This design was run with a modified .lib file in place of the original IHP SG13G2 PDK's. Gate delays, capacitances and power were changed (see the excerpt below), so these are not the results of the original IHP SG13G2. The PDK's .lef, .gds and wire RC files are unchanged.

## src/rtl/fir_mac_sequencer.sv

```systemverilog
// Sequencer for the transposed-form FIR MAC datapath: sample/accumulate strobes,
// double-buffered coefficient banks and result-valid tracking.
//
// state    | meaning
// IDLE     | no strobes; commits swap the active bank immediately
// RUN      | sample counter free-runs, strobe every DIV cycles
// STOPPING | finishing the current period, last strobe then IDLE
module fir_mac_sequencer #(
  parameter int DIV  = 40,
  parameter int NTAP = 10,
  parameter int CW   = 16
) (
  input  logic                 iClk_12M,
  input  logic                 iRst,
  input  logic                 iStart,
  input  logic                 iStop,
  input  logic                 iCoeffWe,
  input  logic [3:0]           iCoeffAddr,
  input  logic signed [CW-1:0] iCoeffData,
  input  logic                 iCoeffCommit,
  output logic [NTAP*CW-1:0]   oCoeffBus,
  output logic                 oEnSample_300k,
  output logic                 oEnAcc,
  output logic                 oMacValid,
  output logic                 oCommitAck,
  output logic                 oCoeffErr,
  output logic                 oBusy
);

  localparam int FW = $clog2(NTAP + 2);
  localparam logic [7:0]    CNT_LAST = 8'(DIV - 1);
  localparam logic [FW-1:0] FILL_MAX = FW'(NTAP + 1);

  typedef enum logic [1:0] {IDLE, RUN, STOPPING} state_t;

  state_t              state, state_next;
  logic [7:0]          samp_cnt, cnt_next;
  logic [FW-1:0]       fill, fill_next;
  logic                pend, pend_next;
  logic                commit_req, swap, start_run, wr_ok;
  logic [NTAP*CW-1:0]  shadow, shadow_next;

  always_comb begin
    state_next = state;
    start_run  = 1'b0;
    case (state)
      IDLE: begin
        if (iStart && !iStop) begin
          state_next = RUN;
          start_run  = 1'b1;
        end
      end
      RUN:      if (iStop) state_next = STOPPING;
      STOPPING: if (samp_cnt == CNT_LAST) state_next = IDLE;
      default:  state_next = IDLE;
    endcase

    if (state_next == IDLE || start_run || samp_cnt == CNT_LAST) cnt_next = 8'd0;
    else                                                       cnt_next = samp_cnt + 8'd1;

    wr_ok       = iCoeffWe && (int'(iCoeffAddr) < NTAP);
    shadow_next = shadow;
    for (int k = 0; k < NTAP; k++) begin
      if (wr_ok && iCoeffAddr == 4'(k)) shadow_next[k*CW +: CW] = iCoeffData;
    end

    // In RUN/STOPPING the swap lands on the edge after the strobe cycle, so the
    // new bank becomes visible at count 0 and never splits a sample's products.
    commit_req = pend | iCoeffCommit;
    swap       = commit_req && (state == IDLE || samp_cnt == CNT_LAST);
    pend_next  = commit_req && !swap;

    if (start_run || swap)                      fill_next = '0;
    else if (oEnSample_300k && fill != FILL_MAX) fill_next = fill + 1'b1;
    else                                        fill_next = fill;
  end

  always_ff @(posedge iClk_12M) begin
    if (iRst) begin
      state          <= IDLE;
      samp_cnt       <= 8'd0;
      fill           <= '0;
      pend           <= 1'b0;
      shadow         <= '0;
      oCoeffBus      <= '0;
      oEnSample_300k <= 1'b0;
      oEnAcc         <= 1'b0;
      oMacValid      <= 1'b0;
      oCommitAck     <= 1'b0;
      oCoeffErr      <= 1'b0;
      oBusy          <= 1'b0;
    end else begin
      state          <= state_next;
      samp_cnt       <= cnt_next;
      fill           <= fill_next;
      pend           <= pend_next;
      shadow         <= shadow_next;
      if (swap) oCoeffBus <= shadow_next;
      oEnSample_300k <= (state_next != IDLE) && (cnt_next == CNT_LAST);
      oEnAcc         <= (state_next != IDLE) && (cnt_next == CNT_LAST);
      oMacValid      <= (fill_next == FILL_MAX);
      oCommitAck     <= swap;
      oCoeffErr      <= iCoeffWe && !wr_ok;
      oBusy          <= (state_next != IDLE);
    end
  end

endmodule

```

## config.mk

```make
export PLATFORM = ihp-sg13g2
export DESIGN_NAME = fir_mac_sequencer
export DESIGN_NICKNAME = d
export VERILOG_FILES = /design/src/rtl/fir_mac_sequencer.sv
export SDC_FILE = /design/constraint.sdc
export NUM_CORES = 1
export LEC_CHECK = 0
export BUFFER_PORTS_ARGS = -buffer_cell sg13g2_buf_2
export CORE_MARGIN = 35
export CORE_UTILIZATION = 58
export DETAILED_ROUTE_END_ITERATION = 10
export LIB_FILES = /design/modified/sg13g2_stdcell_typ_1p20V_25C.lib
export PLACE_DENSITY = 0.87
export SETUP_SLACK_MARGIN = 0.15
export SYNTH_ARGS = -nofsm -noshare
export SYNTH_HDL_FRONTEND = slang
export SYNTH_SLANG_ARGS = --single-unit
export TNS_END_PERCENT = 5
```

## constraint.sdc

```tcl
create_clock -name iClk_12M -period 1.6 [get_ports iClk_12M]
set_input_delay 0.08 -clock iClk_12M [delete_from_list [all_inputs] [get_ports iClk_12M]]
set_output_delay 0.08 -clock iClk_12M [all_outputs]
set_load 0.03 [all_outputs]
```

## ihp-sg13g2_excerpts/config.mk

```make
# Excerpt of ihp-sg13g2/config.mk
# The design's config.mk overrides what is set with ?=.
export DONT_USE_CELLS += \
sg13g2_lgcp_1 \
sg13g2_sighold \
sg13g2_slgcp_1 \
sg13g2_dfrbp_2
export MIN_ROUTING_LAYER    ?= Metal2
export MAX_ROUTING_LAYER    ?= Metal5
```

## ihp-sg13g2_excerpts/tech.lef

```lef
# Excerpt of ihp-sg13g2/lef/sg13g2_tech.lef
LAYER Metal2
  TYPE ROUTING ;
  DIRECTION VERTICAL ;
  PITCH 0.48 ;
  WIDTH 0.20 ;
END Metal2
LAYER Metal3
  TYPE ROUTING ;
  DIRECTION HORIZONTAL ;
  PITCH 0.42 ;
  WIDTH 0.20 ;
END Metal3
LAYER Metal4
  TYPE ROUTING ;
  DIRECTION VERTICAL ;
  PITCH 0.48 ;
  WIDTH 0.20 ;
END Metal4
LAYER Metal5
  TYPE ROUTING ;
  DIRECTION HORIZONTAL ;
  PITCH 0.42 ;
  WIDTH 0.20 ;
END Metal5
# Excerpt of ihp-sg13g2/lef/sg13g2_stdcell.lef
SITE CoreSite
  CLASS CORE ;
  SIZE 0.48 BY 3.78 ;
END CoreSite
```

## ihp-sg13g2_excerpts/setRC.tcl

```tcl
# Excerpt of ihp-sg13g2/setRC.tcl
# kohm/um and pF/um, for estimates until the routed wires are extracted.
set_layer_rc -layer Metal2 -resistance 2.53519E-03 -capacitance 1.69121E-04
set_layer_rc -layer Metal3 -resistance 1.54329E-03 -capacitance 1.82832E-04
set_layer_rc -layer Metal4 -resistance 6.31424E-04 -capacitance 1.66454E-04
set_layer_rc -layer Metal5 -resistance 6.84051E-04 -capacitance 8.57431E-05
set_wire_rc -signal -resistance 2.07259E-03 -capacitance 1.73072E-04
set_wire_rc -clock -resistance 2.48603E-03 -capacitance 1.44812E-04
```

## ihp-sg13g2_excerpts/modified/cells.lib

```liberty
/* Modified .lib (not the original IHP SG13G2 values) */
/* An excerpt, not the whole library; the values are the modified ones that the flow read. Cells:
   for some kinds of gate, the type with the most total area after synthesis of run 1. It also
   covers part of the worst setup path after layout of run 1. Delay tables are given for some arcs
   of that path, cut to the rows and columns near its slews and loads. Of an arc's conditions, only
   those that set its delay on the path are kept. Further tables are examples, with their first few
   index points only. Other cells, attributes and tables are omitted. */
/* /design/modified/sg13g2_stdcell_typ_1p20V_25C.lib (modified) */
library (sg13g2_stdcell_typ_1p20V_25C) {
  delay_model : table_lookup;
  capacitive_load_unit (1,pf);
  leakage_power_unit : "1pW";
  time_unit : "1ns";
  voltage_unit : "1V";
  nom_voltage : 1.2;
  power_lut_template (POWER_7x7ds1) {
    variable_1 : input_transition_time;
    variable_2 : total_output_net_capacitance;
  }
  lu_table_template (TIMING_DELAY_7x7ds1) {
    variable_1 : input_net_transition;
    variable_2 : total_output_net_capacitance;
  }
  power_lut_template (passive_POWER_7x1ds1) {
    variable_1 : input_transition_time;
  }
  cell (sg13g2_a21o_1) {
    area : 12.7008;
    pin (X) {
      direction : "output";
      function : "((A1*A2)+B1)";
      max_capacitance : 0.3;
      timing () {
        related_pin : "A1";
        timing_sense : positive_unate;
        timing_type : combinational;
        when : "!B1";
        cell_fall (TIMING_DELAY_7x7ds1) {
          index_1 ("0.0186, 0.0966, 0.174");
          index_2 ("0.001, 0.0234, 0.039");
          values ( \
            "0.0828282, 0.140103, 0.172241", \
            "0.109723, 0.167607, 0.199904", \
            "0.127803, 0.187273, 0.219815" \
          );
        }
      }
    }
    pin (A1) {
      direction : "input";
      capacitance : 0.00372308;
      rise_capacitance : 0.00371267;
      fall_capacitance : 0.00373351;
    }
    pin (A2) {
      direction : "input";
      capacitance : 0.00384606;
      rise_capacitance : 0.0039064;
      fall_capacitance : 0.00378569;
    }
    pin (B1) {
      direction : "input";
      capacitance : 0.00360533;
      rise_capacitance : 0.00369347;
      fall_capacitance : 0.00351721;
    }
  }
  cell (sg13g2_a21oi_1) {
    area : 9.072;
    cell_leakage_power : 212.927;
    pin (Y) {
      direction : "output";
      function : "!((A1*A2)+B1)";
      max_capacitance : 0.3;
    }
    pin (A1) {
      direction : "input";
      capacitance : 0.00412907;
      rise_capacitance : 0.00409071;
      fall_capacitance : 0.00416743;
    }
    pin (A2) {
      direction : "input";
      capacitance : 0.0041778;
      rise_capacitance : 0.00424127;
      fall_capacitance : 0.00411433;
    }
    pin (B1) {
      direction : "input";
      capacitance : 0.00394326;
      rise_capacitance : 0.00403986;
      fall_capacitance : 0.00384667;
    }
  }
  cell (sg13g2_and4_1) {
    area : 14.5152;
    cell_leakage_power : 281.032;
    pin (X) {
      direction : "output";
      function : "(A*B*C*D)";
      max_capacitance : 0.3;
      timing () {
        related_pin : "A";
        timing_sense : positive_unate;
        timing_type : combinational;
        cell_rise (TIMING_DELAY_7x7ds1) {
          index_1 ("0.0186, 0.0966");
          index_2 ("0.001, 0.0234");
          values ( \
            "0.0750968, 0.129789", \
            "0.0949476, 0.150093" \
          );
        }
      }
    }
    pin (A) {
      direction : "input";
      capacitance : 0.00272524;
      rise_capacitance : 0.00270986;
      fall_capacitance : 0.00274061;
    }
    pin (B) {
      direction : "input";
      capacitance : 0.00287016;
      rise_capacitance : 0.0029098;
      fall_capacitance : 0.00283051;
    }
    pin (C) {
      direction : "input";
      capacitance : 0.00286487;
      rise_capacitance : 0.00291522;
      fall_capacitance : 0.00281452;
    }
    pin (D) {
      direction : "input";
      capacitance : 0.00287402;
      rise_capacitance : 0.00293523;
      fall_capacitance : 0.00281281;
    }
  }
  cell (sg13g2_buf_1) {
    area : 7.2576;
    pin (X) {
      direction : "output";
      function : "A";
      max_capacitance : 0.3;
      timing () {
        related_pin : "A";
        timing_sense : positive_unate;
        timing_type : combinational;
        cell_fall (TIMING_DELAY_7x7ds1) {
          index_1 ("0.0186, 0.0966");
          index_2 ("0.0234, 0.039, 0.0648, 0.108");
          values ( \
            "0.0830761, 0.109936, 0.154129, 0.228032", \
            "0.109445, 0.136355, 0.180584, 0.254497" \
          );
        }
      }
    }
    pin (A) {
      direction : "input";
      capacitance : 0.00291977;
      rise_capacitance : 0.00295762;
      fall_capacitance : 0.00288192;
    }
  }
  cell (sg13g2_buf_8) {
    area : 23.5872;
    cell_leakage_power : 1641.68;
    pin (X) {
      direction : "output";
      function : "A";
      max_capacitance : 2.4;
    }
    pin (A) {
      direction : "input";
      capacitance : 0.0110499;
      rise_capacitance : 0.0112344;
      fall_capacitance : 0.0108653;
    }
  }
  cell (sg13g2_dfrbpq_1) {
    area : 48.9888;
    cell_leakage_power : 724.933;
    pin (Q) {
      direction : "output";
      function : "IQ";
      max_capacitance : 0.3;
      timing () {
        related_pin : "CLK";
        timing_sense : non_unate;
        timing_type : rising_edge;
        cell_rise (TIMING_DELAY_7x7ds1) {
          index_1 ("0.0186, 0.0966");
          index_2 ("0.0234, 0.039");
          values ( \
            "0.194969, 0.233087", \
            "0.228538, 0.266758" \
          );
        }
      }
    }
    pin (CLK) {
      direction : "input";
      capacitance : 0.00274198;
      rise_capacitance : 0.00293966;
      fall_capacitance : 0.00251136;
      internal_power () {
        rise_power (passive_POWER_7x1ds1) {
          index_1 ("0.0186, 0.0966");
          values ( \
            "0.0134771, 0.0130058" \
          );
        }
      }
    }
    pin (D) {
      direction : "input";
      capacitance : 0.00140542;
      rise_capacitance : 0.00139543;
      fall_capacitance : 0.00141542;
    }
    pin (RESET_B) {
      direction : "input";
      capacitance : 0.00503579;
      rise_capacitance : 0.00504562;
      fall_capacitance : 0.0050276;
    }
    ff (IQ,IQN) {
      clear : "RESET_B'";
      clocked_on : "CLK";
      next_state : "D";
    }
  }
  cell (sg13g2_inv_1) {
    area : 5.4432;
    cell_leakage_power : 78.754;
    pin (Y) {
      direction : "output";
      function : "!(A)";
      max_capacitance : 0.3;
      timing () {
        related_pin : "A";
        timing_sense : negative_unate;
        timing_type : combinational;
        cell_rise (TIMING_DELAY_7x7ds1) {
          index_1 ("0.0186, 0.0966, 0.174");
          index_2 ("0.001, 0.0234");
          values ( \
            "0.0162461, 0.0670686", \
            "0.0314684, 0.100629", \
            "0.0390728, 0.127214" \
          );
        }
      }
    }
    pin (A) {
      direction : "input";
      capacitance : 0.00295347;
      rise_capacitance : 0.00300678;
      fall_capacitance : 0.00290018;
    }
  }
  cell (sg13g2_mux2_1) {
    area : 18.144;
    cell_leakage_power : 453.264;
    pin (X) {
      direction : "output";
      function : "(!S*A0)+(S*A1)";
      max_capacitance : 0.3;
      timing () {
        related_pin : "A0";
        timing_sense : positive_unate;
        timing_type : combinational;
        cell_rise (TIMING_DELAY_7x7ds1) {
          index_1 ("0.0186, 0.0966");
          index_2 ("0.001, 0.0234, 0.039");
          values ( \
            "0.0730967, 0.138437, 0.179507", \
            "0.105955, 0.171603, 0.212762" \
          );
        }
      }
      internal_power () {
        related_pin : "S";
        rise_power (POWER_7x7ds1) {
          index_1 ("0.0186, 0.0966, 0.174");
          index_2 ("0.001, 0.0234");
          values ( \
            "0.0107106, 0.0111597", \
            "0.0106028, 0.0110291", \
            "0.010566, 0.0109088" \
          );
        }
      }
    }
    pin (A0) {
      direction : "input";
      capacitance : 0.00328105;
      rise_capacitance : 0.00333115;
      fall_capacitance : 0.00323093;
    }
    pin (A1) {
      direction : "input";
      capacitance : 0.00340384;
      rise_capacitance : 0.00345374;
      fall_capacitance : 0.00335394;
    }
    pin (S) {
      direction : "input";
      capacitance : 0.00595937;
      rise_capacitance : 0.00601398;
      fall_capacitance : 0.00590476;
    }
  }
  cell (sg13g2_nand2b_1) {
    area : 9.072;
    cell_leakage_power : 205.789;
    pin (Y) {
      direction : "output";
      function : "!(!A_N*B)";
      max_capacitance : 0.3;
    }
    pin (A_N) {
      direction : "input";
      capacitance : 0.00300452;
      rise_capacitance : 0.00304461;
      fall_capacitance : 0.00296443;
    }
    pin (B) {
      direction : "input";
      capacitance : 0.004054;
      rise_capacitance : 0.00421257;
      fall_capacitance : 0.00389543;
    }
  }
  cell (sg13g2_nand4_1) {
    area : 10.8864;
    pin (Y) {
      direction : "output";
      function : "!(A*B*C*D)";
      max_capacitance : 0.3;
      timing () {
        related_pin : "D";
        timing_sense : negative_unate;
        timing_type : combinational;
        cell_fall (TIMING_DELAY_7x7ds1) {
          index_1 ("0.0186, 0.0966");
          index_2 ("0.001, 0.0234, 0.039");
          values ( \
            "0.0812972, 0.255672, 0.37577", \
            "0.106618, 0.284185, 0.404637" \
          );
        }
      }
    }
    pin (A) {
      direction : "input";
      capacitance : 0.00384718;
      rise_capacitance : 0.00388931;
      fall_capacitance : 0.00380504;
    }
    pin (B) {
      direction : "input";
      capacitance : 0.00403386;
      rise_capacitance : 0.00416335;
      fall_capacitance : 0.00390434;
    }
    pin (C) {
      direction : "input";
      capacitance : 0.00405895;
      rise_capacitance : 0.00420548;
      fall_capacitance : 0.00391242;
    }
    pin (D) {
      direction : "input";
      capacitance : 0.00401912;
      rise_capacitance : 0.0041825;
      fall_capacitance : 0.00385574;
    }
  }
  cell (sg13g2_nor2_1) {
    area : 7.2576;
    cell_leakage_power : 140.141;
    pin (Y) {
      direction : "output";
      function : "!(A+B)";
      max_capacitance : 0.3;
      timing () {
        related_pin : "A";
        timing_sense : negative_unate;
        timing_type : combinational;
        cell_rise (TIMING_DELAY_7x7ds1) {
          index_1 ("0.0966, 0.174, 0.3294");
          index_2 ("0.001, 0.0234");
          values ( \
            "0.0708594, 0.220363", \
            "0.0847454, 0.249692", \
            "0.101741, 0.301281" \
          );
        }
      }
      internal_power () {
        related_pin : "B";
        rise_power (POWER_7x7ds1) {
          index_1 ("0.0186, 0.0966, 0.174");
          index_2 ("0.001, 0.0234");
          values ( \
            "0.00309172, 0.00367", \
            "0.00297626, 0.00331942", \
            "0.00318954, 0.0032888" \
          );
        }
      }
    }
    pin (A) {
      direction : "input";
      capacitance : 0.0040441;
      rise_capacitance : 0.0040062;
      fall_capacitance : 0.00408201;
    }
    pin (B) {
      direction : "input";
      capacitance : 0.00388235;
      rise_capacitance : 0.00398038;
      fall_capacitance : 0.0037843;
    }
  }
  cell (sg13g2_nor2b_1) {
    area : 9.072;
    pin (Y) {
      direction : "output";
      function : "!(A+!B_N)";
      max_capacitance : 0.3;
      timing () {
        related_pin : "B_N";
        timing_sense : positive_unate;
        timing_type : combinational;
        cell_rise (TIMING_DELAY_7x7ds1) {
          index_1 ("0.0186, 0.0966, 0.174");
          index_2 ("0.001, 0.0234");
          values ( \
            "0.0776418, 0.219455", \
            "0.113863, 0.255944", \
            "0.137148, 0.279424" \
          );
        }
      }
    }
    pin (A) {
      direction : "input";
      capacitance : 0.00388823;
      rise_capacitance : 0.00398652;
      fall_capacitance : 0.00378994;
    }
    pin (B_N) {
      direction : "input";
      capacitance : 0.00301369;
      rise_capacitance : 0.00305385;
      fall_capacitance : 0.00297353;
    }
  }
  cell (sg13g2_nor3_1) {
    area : 9.072;
    pin (Y) {
      direction : "output";
      function : "!(A+B+C)";
      max_capacitance : 0.3;
      timing () {
        related_pin : "B";
        timing_sense : negative_unate;
        timing_type : combinational;
        cell_fall (TIMING_DELAY_7x7ds1) {
          index_1 ("0.0186, 0.0966, 0.174");
          index_2 ("0.001, 0.0234");
          values ( \
            "0.029549, 0.0829556", \
            "0.0599727, 0.133288", \
            "0.0770969, 0.171401" \
          );
        }
      }
    }
    pin (A) {
      direction : "input";
      capacitance : 0.0040046;
      rise_capacitance : 0.00395027;
      fall_capacitance : 0.00405892;
    }
    pin (B) {
      direction : "input";
      capacitance : 0.00401961;
      rise_capacitance : 0.00400682;
      fall_capacitance : 0.0040324;
    }
    pin (C) {
      direction : "input";
      capacitance : 0.00385535;
      rise_capacitance : 0.00395832;
      fall_capacitance : 0.00375238;
    }
  }
  cell (sg13g2_o21ai_1) {
    area : 9.072;
    cell_leakage_power : 321.666;
    pin (Y) {
      direction : "output";
      function : "!((A1+A2)*B1)";
      max_capacitance : 0.3;
      timing () {
        related_pin : "A1";
        timing_sense : negative_unate;
        timing_type : combinational;
        cell_rise (TIMING_DELAY_7x7ds1) {
          index_1 ("0.0186, 0.0966");
          index_2 ("0.001, 0.0234");
          values ( \
            "0.0447838, 0.14983", \
            "0.0638834, 0.171541" \
          );
        }
      }
    }
    pin (A1) {
      direction : "input";
      capacitance : 0.00445045;
      rise_capacitance : 0.00457272;
      fall_capacitance : 0.00432817;
    }
    pin (A2) {
      direction : "input";
      capacitance : 0.00440959;
      rise_capacitance : 0.00465635;
      fall_capacitance : 0.00416283;
    }
    pin (B1) {
      direction : "input";
      capacitance : 0.00423671;
      rise_capacitance : 0.0043555;
      fall_capacitance : 0.00411792;
    }
  }
  cell (sg13g2_or2_1) {
    area : 9.072;
    cell_leakage_power : 199.917;
    pin (X) {
      direction : "output";
      function : "(A+B)";
      max_capacitance : 0.3;
      timing () {
        related_pin : "A";
        timing_sense : positive_unate;
        timing_type : combinational;
        cell_rise (TIMING_DELAY_7x7ds1) {
          index_1 ("0.0186, 0.0966");
          index_2 ("0.001, 0.0234");
          values ( \
            "0.057494, 0.124788", \
            "0.095401, 0.163229" \
          );
        }
      }
    }
    pin (A) {
      direction : "input";
      capacitance : 0.00266625;
      rise_capacitance : 0.00265604;
      fall_capacitance : 0.00267645;
    }
    pin (B) {
      direction : "input";
      capacitance : 0.00248089;
      rise_capacitance : 0.00253688;
      fall_capacitance : 0.00242489;
    }
  }
  cell (sg13g2_tiehi) {
    area : 7.2576;
    cell_leakage_power : 85.3572;
    pin (L_HI) {
      direction : "output";
      function : "1";
    }
  }
  cell (sg13g2_xor2_1) {
    area : 14.5152;
    cell_leakage_power : 356.697;
    pin (X) {
      direction : "output";
      function : "(A^B)";
      max_capacitance : 0.3;
      timing () {
        related_pin : "A";
        timing_sense : non_unate;
        timing_type : combinational;
        cell_rise (TIMING_DELAY_7x7ds1) {
          index_1 ("0.0186, 0.0966");
          index_2 ("0.001, 0.0234");
          values ( \
            "0.0328867, 0.106774", \
            "0.0489102, 0.12531" \
          );
        }
      }
    }
    pin (A) {
      direction : "input";
      capacitance : 0.0064347;
      rise_capacitance : 0.00651129;
      fall_capacitance : 0.00635811;
    }
    pin (B) {
      direction : "input";
      capacitance : 0.00575188;
      rise_capacitance : 0.00584278;
      fall_capacitance : 0.00566098;
    }
  }
}
```

(results with the modified .lib)
== Yosys cells after proc, flatten, opt, wreduce, memory -nomap -nowiden ==
Index checks and enable logic that the tools add are counted.
W data, S select, Z words.

* Add/subtract/negate cells: 2
* Multiply operators: 0
* Div/mod/pow operators: 0
* Order comparisons: 1
* Equal/unequal tests: 15
* Shifts and indexed selects: 0
* Muxes and demuxes: 19
* Bitwise gates (word level): 1
* Reductions and logical operators: 28

{| class="wikitable"
|+ Operators with widths
! cell !! number
|-
| $mux W16 || 10
|-
| $logic_and A1 B1 Y1 || 17
|-
| $eq A4 B3 Y1 const B || 4
|-
| $eq A8 B6 Y1 const B || 2
|-
| $eq A4 B4 Y1 const B || 3
|-
| $add A8 B1 Y8 const B || 1
|-
| $eq A4 B2 Y1 const B || 2
|-
| $mux W4 || 2
|-
| $mux W8 || 1
|-
| $mux W2 || 3
|-
| $pmux W2 S3 || 1
|-
| $add A4 B1 Y4 const B || 1
|-
| $eq A4 B1 Y1 const B || 1
|-
| $logic_not A2 Y1 || 2
|-
| $logic_not A4 Y1 || 1
|-
| $logic_or A1 B1 Y1 || 4
|-
| $lt A4 B4 Y1 const B || 1
|-
| $ne A4 B4 Y1 const B || 1
|-
| $logic_not A1 Y1 || 3
|-
| $eq A2 B1 Y1 const B || 1
|-
| $eq A2 B2 Y1 const B || 1
|-
| $mux W1 || 2
|-
| $reduce_bool A2 Y1 || 1
|-
| $or A1 B1 Y1 || 1
|}

* Bits in registers: 340
* Bits in latches: 0
* RAM bits: 0
* Bits in read-only memories: 0
* Input port bits: 26
* Output and inout port bits: 166
* Memories: 0

== Depth between registers and ports, before layout ==
Gate-level depths: netlist of run 1.

* Word-level depth: 10
* Depth in mapped cells: 9
* Depth with buffers taken out: 5

== Worst setup path before layout of run 1 ==
No wires, ideal clock.

* Kind: register -> register
* From: register samp_cnt[5]
* To: register oCoeffBus[0]
* Setup time: 0.116 ns
* Arrival time: 1.059 ns
* Required time: 1.484 ns
* Path slack: 0.425 ns
* Stages on the path, launching flop included: 9
* Clock period less this slack: 1.175 ns
* Cells stage by stage: dfrbpq_1 > nor2b_1 > nand4_1 > a21oi_1 > buf_4 > buf_8 > buf_4 > nor2_1 > nor3_1

* Word-level cells in the longest chain between the ends: 3

{| class="wikitable"
|+ Ends and longest elaborated chain
! item !! line !! text
|-
| start, declared || 37 || <nowiki>logic [7:0] samp_cnt, cnt_next;</nowiki>
|-
| start signal, assigned || 94 || <nowiki>samp_cnt <= cnt_next;</nowiki>
|-
| $eq A8 B6 Y1 || 70 || <nowiki>swap = commit_req && (state == IDLE || samp_cnt == CNT_LAST);</nowiki>
|-
| $logic_or A1 B1 Y1 || 70 ||
|-
| $logic_and A1 B1 Y1 || 70 ||
|-
| end signal, assigned || 98 || <nowiki>if (swap) oCoeffBus <= shadow_next;</nowiki>
|-
| end, declared || 21 || <nowiki>output logic [NTAP*CW-1:0] oCoeffBus,</nowiki>
|}

Every way passes these cells.
A chain may end at the register's enable or synchronous reset.

== Final worst setup path of run 1 ==
* From: register samp_cnt[5]
* To: register oCoeffBus[5]

Same word-level chain as after synthesis.

== Use of the excerpt's cells after synthesis of run 1 ==
{| class="wikitable"
|+ Cells by type
! cell !! number !! area of all instances (sq um)
|-
| dfrbpq_1 || 340 || 16656.2
|-
| nor2_1 || 327 || 2373.2
|-
| mux2_1 || 120 || 2177.3
|-
| nor2b_1 || 165 || 1496.9
|-
| nor3_1 || 157 || 1424.3
|-
| buf_8 || 31 || 731.2
|-
| buf_1 || 43 || 312.1
|-
| xor2_1 || 6 || 87.1
|-
| a21oi_1 || 6 || 54.4
|-
| nand2b_1 || 5 || 45.4
|-
| and4_1 || 3 || 43.5
|-
| nand4_1 || 3 || 32.7
|-
| o21ai_1 || 3 || 27.2
|-
| a21o_1 || 1 || 12.7
|-
| or2_1 || 1 || 9.1
|-
| tiehi || 1 || 7.3
|-
| inv_1 || 1 || 5.4
|-
| other types (17) || 125 || 1838.0
|-
| all cells || 1338 || 27333.9
|}

== Cell delays on the worst setup path of the routed design of run 1 ==
With extracted wires. A load is pins plus wire; the timer also models wire resistance, so a delay can differ from the table's value at that load.

* Kind: register -> register
* Clock arrival at the launching flip-flop: 0.2585 ns

{| class="wikitable"
|+ Arc by arc
! cell !! pins !! edge in and out !! input wire delay (ns) !! slew at the input (ns) !! fanout !! load capacitance (pF) !! cell delay (ns) !! arrival at the output (ns)
|-
| dfrbpq_1 || CLK to Q || rise to rise || 0.0000 || 0.0200 || 6 || 0.0353 || 0.2242 || 0.4827
|-
| nor2b_1 || B_N to Y || rise to rise || 0.0008 || 0.1307 || 1 || 0.0056 || 0.1536 || 0.6371
|-
| nand4_1 || D to Y || rise to fall || 0.0001 || 0.0834 || 1 || 0.0034 || 0.1214 || 0.7585
|-
| buf_1 || A to X || fall to fall || 0.0000 || 0.0865 || 5 || 0.0280 || 0.1137 || 0.8723
|-
| a21o_1 || A1 to X || fall to fall || 0.0004 || 0.0716 || 2 || 0.0092 || 0.1222 || 0.9948
|-
| buf_4 || A to X || fall to fall || 0.0000 || 0.0400 || 7 || 0.0468 || 0.0802 || 1.0751
|-
| buf_2 || A to X || fall to fall || 0.0006 || 0.0382 || 7 || 0.0430 || 0.0969 || 1.1726
|-
| buf_1 || A to X || fall to fall || 0.0011 || 0.0605 || 8 || 0.0606 || 0.1610 || 1.3346
|-
| nor2_1 || A to Y || fall to rise || 0.0002 || 0.1472 || 1 || 0.0068 || 0.1210 || 1.4558
|-
| nor3_1 || B to Y || rise to fall || 0.0001 || 0.0904 || 1 || 0.0041 || 0.0675 || 1.5234
|}

* Arrival time: 1.5235 ns
* Required time: 1.7440 ns
* Path slack: 0.2205 ns

(results with the modified .lib)
==> impl_metrics.env, run 1 <==
export IMPL_slew_headroom_pct=84.34
export IMPL_multiInputGateArea_um2=9250
export IMPL_place_congestion=0.5535
export IMPL_avgSynthCellArea_um2=20.43
export IMPL_grt_pass1_wl_um=86570
export IMPL_metal2_usage_pct=23.62
export IMPL_placed_area_um2=31470
export IMPL_synth_top_area_share_pct=60.94
export IMPL_critPathKind="reg -> reg"
export IMPL_netlist_top_cells_area="dfrbpq_1, nor2_1, mux2_1, nor2b_1, nor3_1"
export IMPL_finalMaxSlewViolations=0
export IMPL_drv_fanout=0
export IMPL_setup_viol=0
export IMPL_die_w_um=287.1
export IMPL_drc=0
export IMPL_yosys_warnings=1
export IMPL_pin_count=192
export IMPL_cts_root_buffer_cell="buf_8"
export IMPL_ys_flop_type="dfrbpq_1"
export IMPL_cts_sink_count=340
export IMPL_cts_tree="done"
export IMPL_antenna_found_initial=0
export IMPL_drtPass1Iterations=5
export IMPL_grt_pass1_vias=11473
export IMPL_power_density_nw_per_um2=761.5
export IMPL_wl_per_cell_um=29.24
export IMPL_cts_buffer_depth=3
export IMPL_peakVddDrop_v=0.01385
export IMPL_synth_ff_latch_count=340
export IMPL_maxCapViolCount=0
export IMPL_syn_area_um2=27330
export IMPL_cts_max_level=3
export IMPL_setup_tns_ns=0
export IMPL_regArea_um2=16660
export IMPL_ant_nets=0
export IMPL_fp_dieH_um=287.1
export IMPL_vias=10891
export IMPL_metal3WireLength_um=24600
export IMPL_stdcell_area_um2=33940
export IMPL_grt_usage_pct=9.173
export IMPL_use_metal4_pct=0.2236
export IMPL_clk_latency_ns=0.26
export IMPL_leakage_uw=1.603
export IMPL_core_area_um2=45930
export IMPL_period_minus_slack_ns=1.379
export IMPL_core_rowCount=56
export IMPL_grt_max_degree=9
export IMPL_fillers=1840
export IMPL_areaGrowthSynthToFinish_pct=24.16
export IMPL_dp_hpwl_um=44820
export IMPL_wl_metal2_um=31530
export IMPL_grt_overflow=0
export IMPL_routed_wl_um=58160
export IMPL_path_clk_slew_ns=0.02
export IMPL_startpoint_type="flop"
export IMPL_path_max_fanout=8
export IMPL_layout_drive_gt1_share_pct=18.00
export IMPL_port_buffers=191
export IMPL_required_ns=1.74
export IMPL_postSynthCellCount=1338
export IMPL_worst_ep_arrival_time_ns=1.52
export IMPL_diodes=0
export IMPL_synth_area_leader_cell="dfrbpq_1"
export IMPL_finalClockSkew_ns=0.007723
export IMPL_synth_cell_types=34
export IMPL_numCtsBuffers=52
export IMPL_initial_core_util_pct=59.52
export IMPL_drtIter0Drc=589
export IMPL_metal3_usage_pct=13.85
export IMPL_nets=2011
export IMPL_ys_seq_area_share_pct=60.94
export IMPL_via_per_inst=5.476
export IMPL_rsz0062_at_grt="yes"
export IMPL_hold_violations=0
export IMPL_grt_busiest_layer="Metal2"
export IMPL_cp_end_kind="flop"
export IMPL_fmax_mhz=724.9
export IMPL_tightest_slew_ns=0.3927
export IMPL_period_share_pct=86.22
export IMPL_dieArea_um2=82420
export IMPL_wl_metal4_um=2027
export IMPL_nWellTaps=0
export IMPL_status="finished clean"
export IMPL_hp_class="in -> reg"
==> worst max-delay path, stage by stage (launching register included) <==
cell and delay [ns]:
dfrbpq_1 0.22, nor2b_1 0.15, nand4_1 0.12, buf_1 0.11, a21o_1 0.12, buf_4 0.08
buf_2 0.10, buf_1 0.16, nor2_1 0.12, nor3_1 0.07
==> per-stage QoR <==
stage	utilization, %	power (µW)	setup slack, ns	instances	hold slack (ns)
floorplan	-	16170	0.4252	1677	0.1391
global placement	68.53	16720	0.2260	1928	0.2145
detailed placement	68.53	16770	0.1889	1928	0.2198
CTS	73.88	25850	0.1699	1989	0.02190
global route	73.90	26320	0.1140	1989	0.01332
finish	73.90	25840	0.2205	1989	0.03308
==> flip-flops by register name, summed over array words and instances (netlist names), 2 cells and up <==
name and cells:
fill 4, oCoeffBus 160, samp_cnt 8, shadow 160
state 2
==> layer usage <==
metal / share of wire [%] / vias to the layer above
Metal2: 54 / 5005
Metal3: 42 / 264
Metal1: - / 5622
Metal4: 3.5 / 0
Metal5: 0 / -
==> cell usage in the layout, fill, tap and decap left out, types with 2 or more instances in the layout <==
| cell type | Yosys | layout |
|---|---|---|
| a21oi_1 | 6 | 5 |
| and2_1 | 2 | 2 |
| and4_1 | 3 | 3 |
| buf_1 | 43 | 133 |
| buf_16 | 0 | 48 |
| buf_2 | 20 | 217 |
| buf_4 | 13 | 4 |
| buf_8 | 31 | 14 |
| dfrbpq_1 | 340 | 340 |
| dlygate4sd3_1 | 0 | 3 |
| mux2_1 | 120 | 120 |
| mux2_2 | 40 | 40 |
| nand2_1 | 6 | 6 |
| nand2b_1 | 5 | 5 |
| nand3_1 | 2 | 2 |
| nand3b_1 | 3 | 3 |
| nand4_1 | 3 | 3 |
| nor2_1 | 327 | 327 |
| nor2_2 | 13 | 13 |
| nor2b_1 | 165 | 165 |
| nor3_1 | 157 | 156 |
| nor3_2 | 15 | 16 |
| nor4_2 | 2 | 2 |
| o21ai_1 | 3 | 3 |
| tiehi | 1 | 340 |
| xnor2_1 | 3 | 3 |
| xor2_1 | 6 | 6 |
==> cell families (layout without fill, tap and decap cells) <==
group,count (synthesis),in the layout,share of synthesized area [%]
XOR/XNOR,9,9,0.4779
AND/OR/NAND/NOR,708,708,22.03
AO/OA/AOI/OAI,11,11,0.3983
buffers and inverters,109,421,5.244
flip-flops,340,340,60.94
other,1,340,0.02655
multiplexers,160,160,10.89
==> timing repair <==
action                                  CTS  global route
setup buffers                             0             0
resized for setup                         1             2
endpoints found under the setup margin    1            11
endpoints found under the hold margin     2             0
hold buffers                              3             0
==> area by class of cell <==
cell class                      count  area share (%)
Sequential cell                   340           49.08
Multi-Input combinational cell    888           27.25
Timing Repair Buffer              362           9.308
Tie cell                          340           7.271
Clock buffer                       57           7.041
Clock inverter                      1         0.03208
Inverter                            1         0.01604
==> power by group <==
| group | switching (µW) | internal (µW) |
|---|---|---|
| Combinational | 1200 | 751 |
| Clock | 2690 | 6430 |
| Sequential | 139 | 14600 |
| Total | 4030 | 21800 |
==> synthesized netlist by cell type (6+ instances only) <==
| cell | n |
|---|---|
| nand2_1 | 6 |
| nor2_2 | 13 |
| buf_1 | 43 |
| mux2_1 | 120 |
| a21oi_1 | 6 |
| dfrbpq_1 | 340 |
| nor2b_1 | 165 |
| xor2_1 | 6 |
| buf_4 | 13 |
| buf_8 | 31 |
| buf_2 | 20 |
| nor3_2 | 15 |
| nor2_1 | 327 |
| mux2_2 | 40 |
| nor3_1 | 157 |
==> worst paths after layout <==
kind / endpoint / slack (ns) / from / cells past startpoint
max: oCoeffBus[5] / 0.22 / samp_cnt[5] / 9
min: oCoeffErr / 0.03 / iCoeffAddr[3] / 3
max reg2reg: oCoeffBus[5] / 0.22 / samp_cnt[5] / 9
min reg2reg: samp_cnt[7] / 0.28 / samp_cnt[7] / 2
No activity file was read; power rests on OpenSTA's default activity.
==> inputs of run 2 (changes only) <==
PLACE_DENSITY = 0.86   (was 0.87)
(results with the modified .lib)
==> run 2 against run 1 <==
Effect of this change:
- register-to-register slack got worse by 0.06 ns
- cell count hardly changed
- global-route usage fell by 0.074 points
- worst setup slack got worse by 0.065 ns
- non-clock buffer count is 1 higher
- count of clock-buffer cells in the layout stayed put
- critical path type unchanged
==> impl_metrics.env, run 2 (synthesized netlist as in run 1, its figures left out) <==
export IMPL_status="finished clean"
export IMPL_nets=2012
export IMPL_period_share_pct=90.26
export IMPL_die_w_um=287.1
export IMPL_multiInputGateArea_um2=9243
export IMPL_fp_dieH_um=287.1
export IMPL_port_buffers=191
export IMPL_nWellTaps=0
export IMPL_required_ns=1.73
export IMPL_tightest_slew_ns=0.3981
export IMPL_core_rowCount=56
export IMPL_wl_per_cell_um=29.17
export IMPL_leakage_uw=1.589
export IMPL_setup_viol=0
export IMPL_grt_overflow=0
export IMPL_critPathTopFamily="simple AND/OR/NAND/NOR gates"
export IMPL_path_common_cell="buf_1"
export IMPL_drv_fanout=0
export IMPL_layout_common_cells="dfrbpq_1, tiehi, nor2_1, buf_2, nor2b_1"
export IMPL_ant_nets=0
export IMPL_numCtsBuffers=52
export IMPL_grt_max_degree=9
export IMPL_setup_tns_ns=0
export IMPL_startpoint_type="flop"
export IMPL_max_stage_delay_ns=0.22
export IMPL_layout_drive_gt1_share_pct=17.84
export IMPL_cts_sink_count=340
export IMPL_reg_largest_list="oCoeffBus x160, shadow x160, samp_cnt x8"
export IMPL_dp_hpwl_um=44260
export IMPL_cp_end_kind="flop"
export IMPL_path_max_fanout=8
export IMPL_finalClockSkew_ns=0.007121
export IMPL_metal3WireLength_um=24300
export IMPL_period_minus_slack_ns=1.444
export IMPL_slew_headroom_pct=84.12
export IMPL_clk_latency_ns=0.26
export IMPL_diodes=0
export IMPL_cts_max_level=3
export IMPL_dieArea_um2=82420
export IMPL_hp_class="in -> reg"
export IMPL_critPathKind="reg -> reg"
export IMPL_slowest_stage="dfrbpq_1"
export IMPL_peakVddDrop_v=0.01112
export IMPL_initial_core_util_pct=59.52
export IMPL_cts_tree="done"
export IMPL_regArea_um2=16660
export IMPL_wl_metal4_um=1591
export IMPL_dp_slack_ns=0.1328
export IMPL_hold_violations=0
export IMPL_maxCapViolCount=0
export IMPL_drc=0
export IMPL_fillers=1914
export IMPL_finalMaxSlewViolations=0
export IMPL_routed_wl_um=58050
export IMPL_cts_buffer_depth=3
export IMPL_rsz0062_at_grt="yes"
export IMPL_fmax_mhz=692.5
export IMPL_drtIter0Drc=557
export IMPL_worst_slack_ns=0.1559
export IMPL_drtPass1Iterations=4
export IMPL_wl_metal2_um=32160
export IMPL_core_area_um2=45930
export IMPL_worst_ep_arrival_time_ns=1.57
export IMPL_power_density_nw_per_um2=762.6
export IMPL_antenna_found_initial=0
export IMPL_place_congestion=0.5469
export IMPL_pin_count=192
export IMPL_path_cells="nor2b_2 -> nand4_1 -> a21oi_1 -> buf_2 -> buf_1 -> buf_1 -> nor2_1 -> nor3_1"
export IMPL_path_clk_slew_ns=0.02
export IMPL_grt_usage_pct=9.098
export IMPL_path_buf_inv=3
export IMPL_cts_root_buffer_cell="buf_8"
export IMPL_areaGrowthSynthToFinish_pct=24.02
export IMPL_via_per_inst=5.441
export IMPL_grt_pass1_wl_um=85510
export IMPL_vias=10827
export IMPL_grt_pass1_vias=11328
==> run 2: cell count changes in the layout (fill, tap and decap cells not counted) <==
cell	before	now
nor2b_2	0	1
a21oi_2	1	0
dlygate4sd3_1	3	4
nor2b_1	165	164
a21o_2	0	1
nor3_1	156	157
nor3_2	16	15
buf_8	14	11
buf_1	133	136
a21o_1	1	0
a21oi_1	5	6
==> run 2: cell type report <==
| class | instances | area share, % |
|---|---|---|
| clock buffers | 57 | 7.049 |
| repair buffers | 363 | 9.222 |
| flip-flops and latches | 340 | 49.14 |
| multi-input cells | 888 | 27.27 |
| inverters | 1 | 0.01606 |
| tie cells | 340 | 7.279 |
| clock inverters | 1 | 0.03211 |
==> run 2: tightest hold or removal path: stages <==
cell	delay [ns]
buf_2	0.06
nand2_2	0.06
nor3_1	0.05
==> run 2: metrics by stage <==
stage	area, µm²	cells	power (µW)	hold slack, ns	util [%]
after detailed placement	31410	1927	16750	0.2158	68.40
after global routing	33900	1990	26330	0.01305	73.81
after floorplan	29790	1677	16170	0.1391	-
after global placement	31410	1927	16710	0.2113	68.40
final	33900	1990	25850	0.02573	73.81
after CTS	33880	1989	25840	0.01119	73.77
==> run 2: final timing paths <==
kind | to | slack (ns) | cells past startpoint | from
worst max-delay path | oCoeffBus[82] | 0.16 | 8 | samp_cnt[5]
worst min-delay path | oCoeffErr | 0.03 | 3 | iCoeffWe
worst max register to register | oCoeffBus[82] | 0.16 | 8 | samp_cnt[5]
worst min register to register | oEnAcc | 0.27 | 1 | samp_cnt[1]
==> run 2: metal layers <==
layer / vias to the layer above / share of wire (%) / track usage, %
Metal1: 5618 / - / -
Metal2: 4951 / 55 / 23.48
Metal3: 258 / 42 / 13.80
Metal4: 0 / 2.7 / 0.09361
Metal5: - / 0 / 0
==> run 2: where the power goes <==
group | internal [µW] | total, µW | switching, µW
sequential | 14600 | 14800 | 139
clock | 6430 | 9160 | 2720
combinational | 743 | 1930 | 1180
total | 21800 | 25900 | 4050
==> run 2: timing repair <==
action / 4_1_cts / 5_1_grt
endpoints found under the hold margin: 3 / 0
resized for setup: 0 / 6
setup buffers: 0 / 1
setup endpoints to repair: 8 / 82
pin swaps: 1 / 1
hold buffers: 4 / 0
==> inputs of run 3 (changes only) <==
CTS_CLUSTER_SIZE = 4   (was unset)
MAX_ROUTING_LAYER = Metal4   (was unset)
(results with the modified .lib)
==> run 3 against run 2 <==
Effect of this change:
- the run now ends with max-fanout violations unresolved
- fmax is 2.8% higher
- first-iteration DRC count is 44% higher
- cell count is 2.9% higher
- highest routed layer unchanged
- critical endpoint is now oCoeffBus[22]
- critical path depth is 1 higher
- non-clock buffer count is 3 higher
==> impl_metrics.env, run 3 (synthesized netlist as in run 1, its figures left out) <==
export IMPL_clock_power_share_pct=51.5
export IMPL_layout_drive_gt1_share_pct=20.46
export IMPL_multiInputGateArea_um2=9253
export IMPL_drtPass1Iterations=4
export IMPL_wl_metal2_um=35330
export IMPL_cts_max_level=4
export IMPL_diodes=0
export IMPL_routed_wl_um=64570
export IMPL_core_area_um2=45930
export IMPL_required_ns=1.82
export IMPL_port_buffers=191
export IMPL_worst_slack_ns=0.1954
export IMPL_path_clk_slew_ns=0.02
export IMPL_grt_pass1_vias=12026
export IMPL_metal3WireLength_um=25830
export IMPL_wl_metal4_um=3401
export IMPL_path_max_fanout=8
export IMPL_ant_nets=0
export IMPL_numCtsBuffers=102
export IMPL_layout_commonest_cell="tiehi"
export IMPL_nets=2065
export IMPL_setup_viol=0
export IMPL_p_comb_share_pct=5.8
export IMPL_antenna_found_initial=0
export IMPL_via_per_inst=5.656
export IMPL_drtIter0Drc=801
export IMPL_drv_fanout=1
export IMPL_setup_tns_ns=0
export IMPL_wl_per_cell_um=31.53
export IMPL_period_minus_slack_ns=1.405
export IMPL_cts_buffer_depth=3
export IMPL_hold_violations=0
export IMPL_dp_slack_ns=0.1328
export IMPL_slew_headroom_pct=82.93
export IMPL_status="finished, violations left"
export IMPL_die_w_um=287.1
export IMPL_cts_tree="done"
export IMPL_finalMaxSlewViolations=0
export IMPL_clk_latency_ns=0.34
export IMPL_initial_core_util_pct=59.52
export IMPL_areaGrowthSynthToFinish_pct=34.14
export IMPL_layout_common_cells="tiehi, dfrbpq_1, nor2_1, buf_2, nor2b_1"
export IMPL_tightest_slew_ns=0.4281
export IMPL_worst_ep_arrival_time_ns=1.63
export IMPL_finalClockSkew_ns=0.009091
export IMPL_leakage_uw=1.572
export IMPL_violations="max-fanout violations"
export IMPL_nWellTaps=0
export IMPL_startpoint_type="flop"
export IMPL_fmax_mhz=711.9
export IMPL_cts_sink_count=340
export IMPL_dp_hpwl_um=44260
export IMPL_core_rowCount=56
export IMPL_period_share_pct=87.79
export IMPL_drc=0
export IMPL_cp_end_kind="flop"
export IMPL_fillers=1558
export IMPL_grt_usage_pct=14.04
export IMPL_seq_power_share_pct=42.8
export IMPL_grt_overflow=0
export IMPL_grt_max_degree=17
export IMPL_reg_largest_list="oCoeffBus x160, shadow x160, samp_cnt x8"
export IMPL_pin_count=192
export IMPL_fp_dieH_um=287.1
export IMPL_intPower_uw=29120
export IMPL_place_congestion=0.6805
export IMPL_power_density_nw_per_um2=943.1
export IMPL_vias=11583
export IMPL_hp_class="in -> reg"
export IMPL_regArea_um2=16660
export IMPL_place_inst=1927
export IMPL_p_sw_uw=5460
export IMPL_grt_pass1_wl_um=95180
export IMPL_peakVddDrop_v=0.01652
export IMPL_switching_share_pct=15.79
export IMPL_cts_root_buffer_cell="buf_8"
export IMPL_critPathKind="reg -> reg"
export IMPL_dieArea_um2=82420
export IMPL_stdcell_count=2048
export IMPL_maxCapViolCount=0
export IMPL_rsz0062_at_grt="yes"
[run 3: routing by layer]
layer / share of wire, % / track usage [%]
Metal4: 5.3 / 0.8841
Metal2: 55 / 26.60
Metal5: 0 / -
Metal3: 40 / 14.52
[run 3: power by group through the flow]
| stage | Sequential [µW] | Clock [µW] | Combinational (µW) |
|---|---|---|---|
| after floorplan | 15100 | 0 | 1080 |
| after global placement | 14800 | 0 | 1870 |
| after detailed placement | 14900 | 0 | 1900 |
| after CTS | 14800 | 17800 | 1970 |
| after global routing | 14800 | 18100 | 2150 |
| final | 14800 | 17800 | 1990 |
[run 3: cell type report]
type | count | area share (%)
timing repair buffer | 366 | 8.665
clock buffer | 113 | 13.92
sequential | 340 | 45.43
multi-input combinational | 888 | 25.24
tie | 340 | 6.730
inverter | 1 | 0.01485
[run 3: metrics by stage]
stage	hold slack, ns	utilization [%]	power, µW	instance area [µm²]
after floorplan	0.1391	-	16170	29790
after global placement	0.2113	68.40	16710	31410
after detailed placement	0.2158	68.40	16750	31410
after CTS	0.01008	79.74	34530	36620
after global routing	0.04130	79.84	35080	36670
final	0.03287	79.84	34580	36670
[run 3: worst max-delay path, stage by stage (launching register included)]
cell	delay, ns
dfrbpq_2	0.19
nor2b_1	0.14
nand4_1	0.19
buf_1	0.10
a21o_2	0.18
buf_4	0.09
buf_2	0.10
buf_1	0.09
nor2_1	0.14
nor3_1	0.07
[run 3: path summary, 6_finish.rpt]
kind | cells past startpoint | end | slack (ns) | start
hold / removal | 3 | pend | 0.03 | iCoeffCommit
hold reg to reg | 1 | oEnAcc | 0.27 | samp_cnt[1]
setup / recovery | 9 | oCoeffBus[22] | 0.20 | samp_cnt[5]
setup reg to reg | 9 | oCoeffBus[22] | 0.20 | samp_cnt[5]
[run 3: timing repair]
action / in CTS / in global routing
endpoints found under the setup margin: 13 / 143
pin swaps: 1 / 1
hold buffers: 6 / 0
setup buffers: 1 / 1
resized for setup: 1 / 14
endpoints found under the hold margin: 4 / 0
